[src/rtl/program_loader.sv]
// Serial boot loader: parses SYNC/LEN/words/CSUM frames from a UART byte stream,
// writes 10-bit instruction words to imem and releases the CPU only on a good checksum.
module program_loader #(
    parameter int DEPTH   = 64,
    parameter int ADDR_W  = 6,
    parameter int TIMEOUT = 100000
) (
    input  logic              CLK,
    input  logic              RESET,
    input  logic              RX_VALID,
    input  logic [7:0]        RX_DATA,
    output logic              IMEM_WE,
    output logic [ADDR_W-1:0] IMEM_ADDR,
    output logic [9:0]        IMEM_WDATA,
    output logic              CPU_RESET,
    output logic              DONE,
    output logic              ERROR
);

    localparam logic [2:0] ST_IDLE = 3'd0;
    localparam logic [2:0] ST_LEN  = 3'd1;
    localparam logic [2:0] ST_HI   = 3'd2;
    localparam logic [2:0] ST_LO   = 3'd3;
    localparam logic [2:0] ST_CSUM = 3'd4;

    localparam logic [7:0] SYNC_BYTE = 8'hA5;

    // One extra counter bit so that LEN == DEPTH never wraps to zero.
    localparam int CNT_W = ADDR_W + 1;
    localparam int TMO_W = $clog2(TIMEOUT + 1);
    localparam logic [TMO_W-1:0] TMO_LAST = TMO_W'(TIMEOUT - 1);
    localparam logic [8:0]       DEPTH_B  = 9'(DEPTH);

    logic [2:0]       state;
    logic [CNT_W-1:0] word_cnt;
    logic [CNT_W-1:0] len_q;
    logic [CNT_W-1:0] cnt_next;
    logic [7:0]       csum;
    logic [1:0]       hi_bits;
    logic [TMO_W-1:0] tmo_cnt;

    function automatic logic len_ok(input logic [7:0] len);
        return (len != 8'd0) && ({1'b0, len} <= DEPTH_B);
    endfunction

    function automatic logic hi_ok(input logic [7:0] hi);
        return hi[7:2] == 6'd0;
    endfunction

    assign cnt_next = word_cnt + CNT_W'(1);

    always_ff @(posedge CLK or negedge RESET) begin
        if (!RESET) begin
            state      <= ST_IDLE;
            word_cnt   <= '0;
            len_q      <= '0;
            csum       <= '0;
            hi_bits    <= '0;
            tmo_cnt    <= '0;
            IMEM_WE    <= 1'b0;
            IMEM_ADDR  <= '0;
            IMEM_WDATA <= '0;
            CPU_RESET  <= 1'b1;
            DONE       <= 1'b0;
            ERROR      <= 1'b0;
        end else begin
            IMEM_WE <= 1'b0;
            DONE    <= 1'b0;

            // Inter-byte watchdog; a stalled frame is treated like any other frame error.
            if (state == ST_IDLE || RX_VALID) begin
                tmo_cnt <= '0;
            end else if (tmo_cnt == TMO_LAST) begin
                tmo_cnt   <= '0;
                state     <= ST_IDLE;
                ERROR     <= 1'b1;
                CPU_RESET <= 1'b1;
            end else begin
                tmo_cnt <= tmo_cnt + TMO_W'(1);
            end

            if (RX_VALID) begin
                case (state)
                    ST_IDLE: begin
                        if (RX_DATA == SYNC_BYTE) begin
                            state     <= ST_LEN;
                            ERROR     <= 1'b0;
                            CPU_RESET <= 1'b1;
                            word_cnt  <= '0;
                            csum      <= '0;
                        end
                    end
                    ST_LEN: begin
                        if (!len_ok(RX_DATA)) begin
                            state     <= ST_IDLE;
                            ERROR     <= 1'b1;
                            CPU_RESET <= 1'b1;
                        end else begin
                            len_q <= CNT_W'(RX_DATA);
                            csum  <= csum ^ RX_DATA;
                            state <= ST_HI;
                        end
                    end
                    ST_HI: begin
                        if (!hi_ok(RX_DATA)) begin
                            state     <= ST_IDLE;
                            ERROR     <= 1'b1;
                            CPU_RESET <= 1'b1;
                        end else begin
                            hi_bits <= RX_DATA[1:0];
                            csum    <= csum ^ RX_DATA;
                            state   <= ST_LO;
                        end
                    end
                    ST_LO: begin
                        IMEM_WE    <= 1'b1;
                        IMEM_ADDR  <= word_cnt[ADDR_W-1:0];
                        IMEM_WDATA <= {hi_bits, RX_DATA};
                        csum       <= csum ^ RX_DATA;
                        word_cnt   <= cnt_next;
                        state      <= (cnt_next == len_q) ? ST_CSUM : ST_HI;
                    end
                    ST_CSUM: begin
                        if (RX_DATA == csum) begin
                            DONE      <= 1'b1;
                            CPU_RESET <= 1'b0;
                        end else begin
                            ERROR     <= 1'b1;
                            CPU_RESET <= 1'b1;
                        end
                        state <= ST_IDLE;
                    end
                    default: begin
                        state <= ST_IDLE;
                    end
                endcase
            end
        end
    end

endmodule

[config.mk]
export PLATFORM = asap7
export DESIGN_NAME = program_loader
export DESIGN_NICKNAME = d
export VERILOG_FILES = /design/src/rtl/program_loader.sv
export SDC_FILE = /design/constraint.sdc
export NUM_CORES = 1
export LEC_CHECK = 0
export ABC_AREA = 0
export ABC_CLOCK_PERIOD_IN_PS = 610
export BUFFER_PORTS_ARGS = -buffer_cell BUFx2_ASAP7_75t_R
export CORE_AREA = 1.5 1.5 13.9 11.6
export CORNER = TC
export CTS_CLUSTER_DIAMETER = 40
export CTS_CLUSTER_SIZE = 8
export DETAILED_ROUTE_END_ITERATION = 6
export DIE_AREA = 0 0 15.4 13.1
export PLACE_DENSITY_LB_ADDON = 0.2
export SETUP_SLACK_MARGIN = 2.0
export SLEW_MARGIN = 10
export SYNTH_ARGS = -nofsm -noshare
export SYNTH_HDL_FRONTEND = slang
export SYNTH_SLANG_ARGS = --single-unit
[constraint.sdc]
# times in ps, capacitances in fF
create_clock -name CLK -period 610 [get_ports CLK]
set_input_delay 152.5 -clock CLK [delete_from_list [all_inputs] [get_ports CLK]]
set_output_delay 152.5 -clock CLK [all_outputs]
set_load 1 [all_outputs]
[asap7_excerpts/config.mk]
# From asap7/config.mk (excerpt)
# A value set with ?= is a default, which the design's own settings replace.
export DONT_USE_CELLS          = *x1p*_ASAP7* *xp*_ASAP7*
export DONT_USE_CELLS          += SDF* ICG*
export PLACE_DENSITY ?= 0.60
export MIN_ROUTING_LAYER       ?= M2
export MIN_CLK_ROUTING_LAYER   ?= M4
export MAX_ROUTING_LAYER       ?= M7
[asap7_excerpts/tech.lef]
# From asap7/lef/asap7_tech_1x_201209.lef (excerpt)
LAYER M2
  TYPE ROUTING ;
  DIRECTION HORIZONTAL ;
  WIDTH 0.018 ;
  PITCH 0.045 0.036 ;
END M2
LAYER M3
  TYPE ROUTING ;
  DIRECTION VERTICAL ;
  PITCH 0.036 ;
  WIDTH 0.018 ;
END M3
LAYER M4
  TYPE ROUTING ;
  DIRECTION HORIZONTAL ;
  PITCH 0.048 ;
  WIDTH 0.024 ;
END M4
LAYER M5
  TYPE ROUTING ;
  DIRECTION VERTICAL ;
  PITCH 0.048 ;
  WIDTH 0.024 ;
END M5
LAYER M6
  TYPE ROUTING ;
  DIRECTION HORIZONTAL ;
  PITCH 0.064 ;
  WIDTH 0.032 ;
END M6
LAYER M7
  TYPE ROUTING ;
  DIRECTION VERTICAL ;
  PITCH 0.064 ;
  WIDTH 0.032 ;
  TYPE ROUTING ;
  DIRECTION VERTICAL ;
END M7
# From asap7/lef/asap7sc7p5t_28_R_1x_220121a.lef (excerpt)
SITE asap7sc7p5t
  CLASS CORE ;
  SIZE 0.054 BY 0.270 ;
END asap7sc7p5t
[asap7_excerpts/setRC.tcl]
# From asap7/setRC.tcl (excerpt)
# kohm/um and fF/um, for estimates until the routed wires are extracted.
set_layer_rc -layer M2 -resistance 4.62311E-02 -capacitance 1.84542E-01
set_layer_rc -layer M3 -resistance 3.63251E-02 -capacitance 1.53955E-01
set_layer_rc -layer M4 -resistance 2.03083E-02 -capacitance 1.89434E-01
set_layer_rc -layer M5 -resistance 1.93005E-02 -capacitance 1.71593E-01
set_layer_rc -layer M6 -resistance 1.18619E-02 -capacitance 1.76146E-01
set_layer_rc -layer M7 -resistance 1.25311E-02 -capacitance 1.47030E-01
set_wire_rc -signal -resistance 3.23151E-02 -capacitance 1.73323E-01
set_wire_rc -clock -resistance 5.13971E-02 -capacitance 1.44549E-01
[asap7_excerpts/cells.lib]
/* Excerpt of the cell library that the flow read, with its values unchanged. It holds, for a
   selection of cell families, the type with the most instances after synthesis of run 1. Some cells
   of the worst setup path after layout of run 1 are included. Delay tables are given for some arcs
   of that path, cut to the rows and columns near its slews and loads. Units and nominal conditions,
   the same in each file, are given once. Other cells, attributes and tables are omitted. */
/* asap7/lib/NLDM/asap7sc7p5t_INVBUF_RVT_TT_nldm_220122.lib.gz */
library (asap7sc7p5t_INVBUF_RVT_TT_nldm_211120) {
  delay_model : table_lookup;
  capacitive_load_unit (1,ff);
  leakage_power_unit : "1pW";
  time_unit : "1ps";
  voltage_unit : "1V";
  nom_temperature : 25;
  nom_voltage : 0.7;
  operating_conditions (PVT_0P7V_25C) {
    process : 1;
    temperature : 25;
    voltage : 0.7;
  }
  lu_table_template (delay_template_7x7_x1) {
    variable_1 : input_net_transition;
    variable_2 : total_output_net_capacitance;
  }
  cell (BUFx2_ASAP7_75t_R) {
    area : 0.0729;
    pin (Y) {
      direction : output;
      function : "A";
      timing () {
        related_pin : "A";
        timing_sense : positive_unate;
        timing_type : combinational;
        cell_rise (delay_template_7x7_x1) {
          index_1 ("5, 10");
          index_2 ("5.76, 11.52");
          values ( \
            "26.5415, 38.1179", \
            "28.3809, 39.8884" \
          );
        }
      }
    }
    pin (A) {
      direction : input;
      capacitance : 0.534279;
    }
  }
  cell (INVx1_ASAP7_75t_R) {
    area : 0.04374;
    leakage_power () {
      value : 51.1588;
    }
    pin (Y) {
      direction : output;
      function : "!A";
      timing () {
        related_pin : "A";
        timing_sense : negative_unate;
        timing_type : combinational;
        cell_rise (delay_template_7x7_x1) {
          index_1 ("20, 40, 80, 160");
          index_2 ("5.76, 11.52");
          values ( \
            "32.4575, 55.0418", \
            "39.9619, 62.513", \
            "54.3196, 77.9532", \
            "74.7708, 106.1" \
          );
        }
      }
    }
    pin (A) {
      direction : input;
      capacitance : 0.619928;
    }
  }
}
/* asap7/lib/NLDM/asap7sc7p5t_SEQ_RVT_TT_nldm_220123.lib */
library (asap7sc7p5t_SEQ_RVT_TT_nldm_220123) {
  cell (DFFASRHQNx1_ASAP7_75t_R) {
    area : 0.37908;
    leakage_power () {
      value : 288.555;
    }
    pin (QN) {
      direction : output;
      function : "IQN";
    }
    pin (CLK) {
      direction : input;
      capacitance : 0.462899;
    }
    pin (D) {
      direction : input;
      capacitance : 0.561679;
    }
    pin (RESETN) {
      direction : input;
      capacitance : 0.73979;
    }
    pin (SETN) {
      direction : input;
      capacitance : 1.07945;
    }
    ff (IQN,IQNN) {
      clear : "!SETN";
      clocked_on : "CLK";
      next_state : "!D";
      preset : "!RESETN";
    }
  }
}
/* asap7/lib/NLDM/asap7sc7p5t_SIMPLE_RVT_TT_nldm_211120.lib.gz */
library (asap7sc7p5t_SIMPLE_RVT_TT_nldm_211120) {
  lu_table_template (delay_template_7x7_x1) {
    variable_1 : input_net_transition;
    variable_2 : total_output_net_capacitance;
  }
  cell (NAND2x1_ASAP7_75t_R) {
    area : 0.08748;
    leakage_power () {
      value : 91.2355;
    }
    pin (Y) {
      direction : output;
      function : "(!A) + (!B)";
      timing () {
        related_pin : "A";
        timing_sense : negative_unate;
        timing_type : combinational;
        cell_fall (delay_template_7x7_x1) {
          index_1 ("40, 80");
          index_2 ("1.44, 2.88");
          values ( \
            "16.3091, 21.5071", \
            "20.5129, 27.1652" \
          );
        }
      }
    }
    pin (A) {
      direction : input;
      capacitance : 0.990183;
    }
    pin (B) {
      direction : input;
      capacitance : 0.990331;
    }
  }
  cell (OR3x1_ASAP7_75t_R) {
    area : 0.08748;
    pin (Y) {
      direction : output;
      function : "(A) + (B) + (C)";
      timing () {
        related_pin : "C";
        timing_sense : positive_unate;
        timing_type : combinational;
        cell_fall (delay_template_7x7_x1) {
          index_1 ("10, 20, 40");
          index_2 ("0.72, 1.44");
          values ( \
            "29.074, 32.6708", \
            "31.1625, 34.7543", \
            "34.8504, 38.4776" \
          );
        }
      }
    }
    pin (A) {
      direction : input;
      capacitance : 0.591509;
    }
    pin (B) {
      direction : input;
      capacitance : 0.553062;
    }
    pin (C) {
      direction : input;
      capacitance : 0.553348;
    }
  }
}
## Cells and area after synthesis of run 1, for the excerpt's cell types

Instances and area:

| cell | count | area (µm²) |
|---|---|---|
| DFFASRHQNx1 | 64 | 24.261 |
| INVx1 | 54 | 2.362 |
| NAND2x1 | 28 | 2.449 |
| BUFx2 | 16 | 1.166 |
| OR3x1 | 15 | 1.312 |
| types not in the excerpt (28) | 210 | 22.366 |
| total | 387 | 53.917 |

## Slew, load and delay along the final worst setup path of run 1

With extracted wires. A load is pins plus wire; the timer also models wire resistance, so a delay can differ from the table's value at that load.

| launch | value |
|---|---|
| kind | input-to-reg |
| arrival at the input port | 152.5 ps |

Arc by arc:

| cell | pins | transitions | input wire delay (ps) | input transition (ps) | fanout | load capacitance (fF) | arc delay (ps) |
|---|---|---|---|---|---|---|---|
| BUFx2 | A to Y | rise to rise | 0.1 | 0.3 | 12 | 10.04 | 32.1 |
| NAND2x1 | A to Y | rise to fall | 2.9 | 51.6 | 3 | 1.87 | 19.2 |
| OR3x1 | C to Y | fall to fall | 0.1 | 32.7 | 1 | 0.64 | 33.1 |
| BUFx3 | A to Y | fall to fall | 0.0 | 12.9 | 16 | 14.22 | 31.8 |
| INVx1 | A to Y | fall to rise | 6.7 | 44.9 | 10 | 7.68 | 48.9 |
| BUFx3 | A to Y | rise to rise | 0.6 | 76.1 | 21 | 16.83 | 50.5 |
| AND2x2 | B to Y | rise to rise | 3.4 | 60.3 | 3 | 2.60 | 35.5 |
| OR3x1 | C to Y | rise to rise | 0.1 | 18.0 | 1 | 0.57 | 17.9 |
| AND2x2 | B to Y | rise to rise | 0.0 | 10.6 | 1 | 0.61 | 19.1 |

| at the end point | value |
|---|---|
| data arrival time | 454.5 ps |
| required time | 653.9 ps |
| setup slack | 199.4 ps |

==> results of run 1 <==
metrics by stage:
stage / instance area [µm²] / power, mW / hold slack (ps) / setup WS [ps] / cells
floorplan: 56.67 / 0.1302 / 56.04 / 224.9 / 450
global placement: 59.12 / 0.1386 / 58.21 / 152.4 / 530
detailed placement: 59.12 / 0.1391 / 58.81 / 145.2 / 530
CTS: 60.92 / 0.2348 / 58.45 / 210.1 / 544
global route: 60.92 / 0.2417 / 59.75 / 196.9 / 544
finish: 60.92 / 0.2331 / 57.66 / 199.4 / 544
cells in the mapped netlist, types with 6 or more instances:
cell type	n	area share, %
DFFASRHQNx1	64	45
INVx1	54	4.4
NAND2x1	28	4.5
AND3x1	25	4.1
AND2x2	24	3.9
AND4x1	18	3.4
NOR2x1	18	2.9
OA21x2	18	3.4
BUFx2	16	2.2
AO21x1	15	2.4
OR3x1	15	2.4
XNOR2x2	13	3.9
OAI21x1	10	2.2
AO221x1	9	2.4
OR2x2	9	1.5
OR5x1	8	1.7
BUFx3	6	0.97
critical path, stage by stage:
cell and delay (ps):
BUFx2 32, NAND2x1 19, OR3x1 33, BUFx3 32, INVx1 49, BUFx3 50, AND2x2 36, OR3x1 18
AND2x2 19
registers in the layout, summed over array words and instances (netlist names):
name        cells
DONE            1
csum            8
ERROR           1
state           3
CPU_RESET       1
hi_bits         2
IMEM_WE         1
word_cnt        7
IMEM_WDATA     10
len_q           7
tmo_cnt        17
IMEM_ADDR       6
logic make-up after synthesis:
family	Yosys count	synth area share, %
DFF	64	45.00
AOI/OAI and AO/OA	66	13.87
buffers and inverters	79	8.275
xor gates and xnor gates	15	4.462
and+or+nand+nor	162	28.31
other	1	0.08112
per-layer routing:
layer	up-vias	wire length (µm)	share of wire, %	global-route usage (%)
M1	1414	-	-	-
M2	2131	478	46	17.09
M3	209	456	44	11.15
M4	21	88	8.4	2.234
M5	0	23	2.2	1.954
M6	0	0	0	0
M7	-	0	0	0
power groups by stage:
stage | clock network (mW) | registers [mW] | logic, mW
4_1_cts | 0.0981 | 0.0998 | 0.0369
2_1_floorplan | 0 | 0.100 | 0.0300
5_1_grt | 0.102 | 0.100 | 0.0391
6_report | 0.0967 | 0.0997 | 0.0367
3_5_place_dp | 0 | 0.102 | 0.0368
3_3_place_gp | 0 | 0.102 | 0.0365
path summary, 6_finish.rpt:
check,startpoint,end,cells after the start
min,IMEM_ADDR[2],IMEM_ADDR[2],1
max reg2reg,state[2],word_cnt[1],8
min reg2reg,IMEM_ADDR[2],IMEM_ADDR[2],1
min in group asynchronous,RESET,tmo_cnt[12],1
max,RX_VALID,word_cnt[1],9
max in group asynchronous,RESET,IMEM_ADDR[0],2
cell usage in the layout (no fill, tap or decap), types with 4 or more instances in the layout:
master / instances
AND2x2: 24
AND3x1: 25
AND4x1: 18
AND4x2: 5
AO21x1: 15
AO221x1: 9
AO32x1: 4
BUFx2: 30
BUFx4: 9
DFFASRHQNx1: 64
INVx1: 54
NAND2x1: 28
NOR2x1: 18
OA211x2: 5
OA21x2: 18
OAI21x1: 10
OR2x2: 9
OR3x1: 15
OR4x1: 5
OR5x1: 8
TIEHIx1: 64
XNOR2x2: 13
final cells by class:
cell class / instances / area, µm²
clock buffer: 13 / 1.706
clock inverter: 1 / 0.08748
fill: 655 / 59.28
inverter: 54 / 2.362
multi-input combinational: 243 / 25.15
sequential: 64 / 24.26
tap: 72 / 2.100
tie: 64 / 2.799
timing repair buffer: 33 / 2.449
==> metrics.csv, run 1 <==
metric,value,unit
cts.htree.levels,3,
final_net_count,480,
ys.flop_type,DFFASRHQNx1,
maxSlewHeadroom,35.24,%
grt_usage,6.583,%
drt-pass1-iter-count,4,
critPathLaunchType,input port,
grt-ovfl-total,0,
p_seq_share,42.8,%
drtIter0Drc,72,
endpoint_kind,register,
core_area,120.2,µm²
setup_violations,0,
leakagePower,44.16,nW
start_util,44.86,%
clkPwrFrac,41.5,%
outcome,finished clean,
utilization,50.68,%
cts.sinks,64,
fin_worst_skew,3.583,ps
area_growth,12.98,%
final_antenna_net_count,0,
period_share,67.32,%
fin_crit,410.6,ps
synth_seq_cells,64,
p_int,163.5,µW
arrival,455,ps
wl,1.046,mm
clkTransAtPathRegs,20,ps
netlist_instances,387,
cap_violations,0,
tightestPinTransition,207.2,ps
p_comb_share,15.8,%
p_per_area,3827,mW/mm²
yosys.cell_types.count,33,
r2r_slack,220,ps
die_h,13.10,µm
post_cts_resized,0,
insertion_delay,62,ps
ios,31,
gp_congestion,0.5523,
cp_max_fo,21,
antenna_cells,0,
cts-root-buf,BUFx4,
vias_per_cell,6.939,
tritoncts,built,
yosysWarnings,1,
final_max_slew_viol_count,0,
ys_seq_area_share,45.00,%
cts_buffer_depth,2,
ctsHoldBuffers,0,
drive_above_1_share,26.91,%
swShare,29.82,%
async_flop_share,100.0,%
routedWlPerCell,1.923,µm
grt_pass1_wl,1.708,mm
via_count,3775,
synth_area_per_cell,0.1393,µm²
cts_setup_buffers,0,
peakVddDrop,1.560,mV
hold_class,reg2reg,
dp_hpwl,747.7,µm
placementRows,36,
grt_max_degree,45,
drc,0,
final.setup.tns,0,ps
synthesis.area,53.92,µm²
grt_setup_unrepaired,false,
cts_buffers,9,
grt_pass1_vias,3365,
io_buffers,30,
finalHoldViolations,0,
die_x,15.40,µm
dieArea,201.7,µm²
p_switching,69.51,µW
fmax,2.435,GHz
path_class,in2reg,
cp.required,654,ps
Power figures use the tool's default switching activity.
==> run 2: changes to the inputs <==
ABC_CLOCK_PERIOD_IN_PS = 420   (was 610)
clock period = 420 ps   (was 610 ps; I/O delays follow)
==> run 2 against run 1 <==
Effect of this change: non-clock buffer count up 4; worst setup slack worse by 110 ps; utilization rose by 0.17 points; largest power group unchanged.
==> metrics.csv, run 2 (same netlist as run 1, synthesis figures left out) <==
metric,value,unit
outcome,finished clean,
cp.required,464,ps
p_int,227.9,µW
cts_buffer_depth,2,
wl,1.014,mm
cts_setup_buffers,0,
final_antenna_net_count,0,
preCtsSetupSlack,43.90,ps
cp_num_buf_inv,2,
drc,0,
ctsHoldBuffers,0,
fin_worst_skew,3.575,ps
path_class,reg2reg,
p_per_area,5306,mW/mm²
antenna_cells,0,
place_inst,534,
instances_no_fill,548,
maxSlewHeadroom,66.75,%
dieArea,201.7,µm²
grt_usage,6.282,%
post_cts_resized,0,
placementRows,36,
vias_per_cell,6.750,
p_comb_share,17.0,%
final.setup.tns,0,ps
clkPwrFrac,38.5,%
timing.final.ws_setup,86.83,ps
routedLengthm2,458,µm
regArea,24.26,µm²
grt_max_degree,26,
cts.htree.levels,3,
area_growth,13.36,%
period_share,79.33,%
crit_chain,"NAND2x1, OR3x1, INVx1, BUFx6f, AND2x2, OR3x1, AND2x2",
hold_class,in2async,
via_count,3699,
grt-ovfl-total,0,
cts.sinks,64,
ios,31,
die_h,13.10,µm
swShare,29.72,%
die_x,15.40,µm
tightestPinTransition,106.4,ps
drtIter0Drc,145,
fmax,3.001,GHz
routedWlPerCell,1.850,µm
p_seq_share,44.5,%
start_util,44.86,%
gp_congestion,0.5333,
layout_common_cells,"64 x DFFASRHQNx1, 64 x TIEHIx1, 54 x INVx1, 32 x BUFx2, 28 x NAND2x1",
wl_m4,83,µm
cap_violations,0,
cts-root-buf,BUFx4,
core_area,120.2,µm²
endpoint_kind,register,
io_buffers,30,
clkTransAtPathRegs,19,ps
finalHoldViolations,0,
cts_buffers,9,
cp_max_fo,17,
multi_input_area,25.15,µm²
cp_slowest_cell,DFFASRHQNx1,
setup_violations,0,
peakVddDrop,1.721,mV
tritoncts,built,
reg_top3,"tmo_cnt x17, IMEM_WDATA x10, csum x8",
critPathMaxStageDelay,98,ps
insertion_delay,61,ps
fin_crit,333.2,ps
critPathLaunchType,register,
drive_above_1_share,27.52,%
drt-pass1-iter-count,4,
route.m3.wl,454,µm
final_net_count,484,
largest_register_ffs,17,
grt_pass1_wl,1.637,mm
p_switching,96.38,µW
arrival,377,ps
fillerInstances,654,
grt_setup_unrepaired,false,
leakagePower,44.50,nW
grt_pass1_vias,3254,
regMostFlops,tmo_cnt,
final_max_slew_viol_count,0,
critical_path.top_delay_family,simple AND/OR/NAND/NOR gates,
dp_hpwl,739.7,µm
==> run 2: cell types whose count changed in the layout (fill, tap and decap cells not counted), sizes merged <==
cell	delta
BUF	+5
INV	-1
==> run 2: power groups by stage <==
stage          clock network [mW]  logic [mW]  registers (mW)
3_5_place_dp                    0      0.0553           0.148
2_1_floorplan                   0      0.0435           0.146
4_1_cts                     0.128      0.0555           0.144
6_report                    0.125      0.0551           0.144
3_3_place_gp                    0      0.0548           0.148
5_1_grt                     0.134      0.0585           0.145
==> run 2: path summary, 6_finish.rpt <==
path	from	endpoint	slack (ps)	depth (start not counted)
min in group CLK	IMEM_ADDR[0]	IMEM_ADDR[0]	57	1
worst min register to register	IMEM_ADDR[0]	IMEM_ADDR[0]	57	1
max in group asynchronous	RESET	IMEM_ADDR[2]	280	2
worst max register to register	state[2]	word_cnt[4]	87	7
worst min-delay path	RESET	tmo_cnt[12]	50	1
worst max-delay path	state[2]	word_cnt[4]	87	7
==> run 2: area by class of cell <==
type                            instances  share of cell area (%)
Multi-Input combinational cell        243                   41.15
Sequential cell                        64                   39.69
Timing Repair Buffer                   37                   4.676
Tie cell                               64                   4.580
Inverter                               54                   3.865
Tap cell                               72                   3.435
Clock buffer                           14                   2.600
==> run 2: worst reg2reg max path: cells and delay by family (launching register included) <==
| kind | cells | stage delay, ps |
|---|---|---|
| buffers and inverters | 2 | 95 |
| DFF | 1 | 98 |
| and+or+nand+nor | 5 | 123 |
==> run 2: through the flow <==
stage / utilization [%] / total power, mW / cell area [µm²] / hold WS (ps)
floorplan: - / 0.1891 / 56.67 / 56.04
global placement: 49.53 / 0.2024 / 59.53 / 57.61
detailed placement: 49.53 / 0.2030 / 59.53 / 57.96
CTS: 50.85 / 0.3277 / 61.12 / 49.42
global route: 50.85 / 0.3370 / 61.12 / 48.68
finish: 50.85 / 0.3243 / 61.12 / 50.05
==> run 2: routing by layer <==
layer  vias up  part of all wire (%)  GRT usage (%)
M7           -                     0              0
M5           0                   1.8          1.497
M2        2087                    45          15.92
M3         170                    45          10.97
M1        1422                     -              -
M6           0                     0              0
M4          20                   8.2          2.482
==> run 3: changes to the inputs <==
ABC_CLOCK_PERIOD_IN_PS = 330   (was 420)
clock period = 330 ps   (was 420 ps; I/O delays follow)
==> run 3 against run 2 <==
Effect of this change: flip-flop and latch count did not move; non-clock buffer count is 23 higher; combinational power increased by 37%; largest power group is now the clock network; critical endpoint is now word_cnt[1]; sequential power is 26% higher.
==> metrics.csv, run 3 (same netlist as run 1, synthesis figures left out) <==
metric,value,unit
path_class,reg2reg,
area_growth,18.12,%
leakagePower,49.05,nW
cp_max_fo,28,
ios,31,
grt_max_degree,29,
antenna_cells,0,
tritoncts,built,
cp.required,375,ps
maxSlewHeadroom,66.61,%
grt_pass1_wl,1.655,mm
vias_per_cell,6.811,
r2r_slack,23,ps
fin_crit,307.2,ps
cap_violations,0,
layout_common_cells,"64 x DFFASRHQNx1, 64 x TIEHIx1, 54 x INVx1, 30 x BUFx2",
gp_congestion,0.5406,
cts_buffer_depth,2,
cts-root-buf,BUFx4,
path_depth,7,
final_antenna_net_count,0,
worstSetupStartpoint,state[0],
final_max_slew_viol_count,0,
routedWlPerCell,1.795,µm
cts_setup_buffers,0,
cp-endpoint,word_cnt[1],
wl,1.027,mm
dp_hpwl,762.3,µm
grt_usage,6.355,%
start_util,44.86,%
cp_num_buf_inv,3,
reg2reg_depth,7,
crit_chain,"BUFx3, OR3x1, INVx1, BUFx6f, AND2x2, OR3x1, AND2x2",
die_x,15.40,µm
drive_above_1_share,31.00,%
cts.sinks,64,
ctsHoldBuffers,0,
io_buffers,30,
reg_top3,"tmo_cnt x17, IMEM_WDATA x10, csum x8",
endpoint_kind,register,
outcome,finished clean,
clkTransAtPathRegs,22,ps
final_net_count,507,
cts_buffers,9,
regMostFlops,tmo_cnt,
reg2reg_from,state[0],
dieArea,201.7,µm²
arrival,353,ps
finalHoldViolations,0,
final.setup.tns,0,ps
critPathLaunchType,register,
post_cts_resized,0,
critical_path.top_delay_family,simple AND/OR/NAND/NOR gates,
largest_register_ffs,17,
cp_slowest_cell,DFFASRHQNx1,
drc,0,
grt_setup_unrepaired,false,
via_count,3896,
core_area,120.2,µm²
critPathMaxStageDelay,92,ps
fin_worst_skew,3.898,ps
utilization,52.98,%
fmax,3.255,GHz
placementRows,36,
cts.htree.levels,3,
drt-pass1-iter-count,4,
hold_class,in2async,
period_share,93.10,%
drtIter0Drc,78,
p_per_area,7170,mW/mm²
r2r-end,word_cnt[1],
grt-ovfl-total,0,
setup_violations,0,
peakVddDrop,3.143,mV
grt_pass1_vias,3358,
insertion_delay,63,ps
die_h,13.10,µm
tightestPinTransition,106.9,ps
-- run 3: changes by cell type in the layout (fill, tap and decap cells not counted), sizes merged --
| cell | previous run | this run |
|---|---|---|
| BUF | 51 | 75 |
-- run 3: worst register-to-register path, stage delays in order, from the launching register on --
cell         delay, ps
DFFASRHQNx1         92
BUFx3               39
OR3x1               33
INVx1               20
BUFx6f              34
AND2x2              37
OR3x1               18
AND2x2              19
-- run 3: per-stage QoR --
step | setup WS (ps) | hold WS (ps) | power [mW] | cell area (µm²) | instances
global placement | 5.270 | 57.28 | 0.2614 | 61.60 | 557
finish | 22.78 | 29.27 | 0.4566 | 63.69 | 572
floorplan | 14.94 | 55.83 | 0.2407 | 56.67 | 450
CTS | 25.02 | 31.12 | 0.4597 | 63.69 | 572
global route | 15.52 | 30.86 | 0.4711 | 63.69 | 572
detailed placement | 1.160 | 58.18 | 0.2621 | 61.60 | 557
-- run 3: per-layer routing --
layer | routed length (µm) | up-vias | part of all wire, % | global-route usage, %
M1 | - | 1469 | - | -
M2 | 445 | 2182 | 43 | 15.42
M7 | 0 | - | 0 | 0
M5 | 16 | 0 | 1.6 | 1.102
M4 | 104 | 21 | 10 | 3.112
M3 | 462 | 224 | 45 | 11.51
M6 | 0 | 0 | 0 | 0
-- run 3: where the power goes --
group          switching (mW)  internal, mW  total [mW]  leakage (nW)
combinational          0.0376        0.0377      0.0753          36.1
clock                  0.0797         0.119       0.199          2.78
sequential             0.0116         0.171       0.182          10.1
total                   0.129         0.328       0.457          49.1
-- run 3: how the worst min path moves through the flow --
stage / cells after the start / end
2_1_floorplan: 0 / CPU_RESET
3_3_place_gp: 1 / IMEM_ADDR[0]
3_5_place_dp: 1 / IMEM_ADDR[0]
4_1_cts: 1 / csum[7]
5_1_grt: 1 / csum[7]
6_report: 1 / csum[7]
-- run 3: area by class of cell --
type	count	area (µm²)
Clock buffer	15	2.085
Tie cell	64	2.799
Timing Repair Buffer	60	4.928
Inverter	54	2.362
Sequential cell	64	24.26
Tap cell	72	2.100
Multi-Input combinational cell	243	25.15
Fill cell	667	56.51
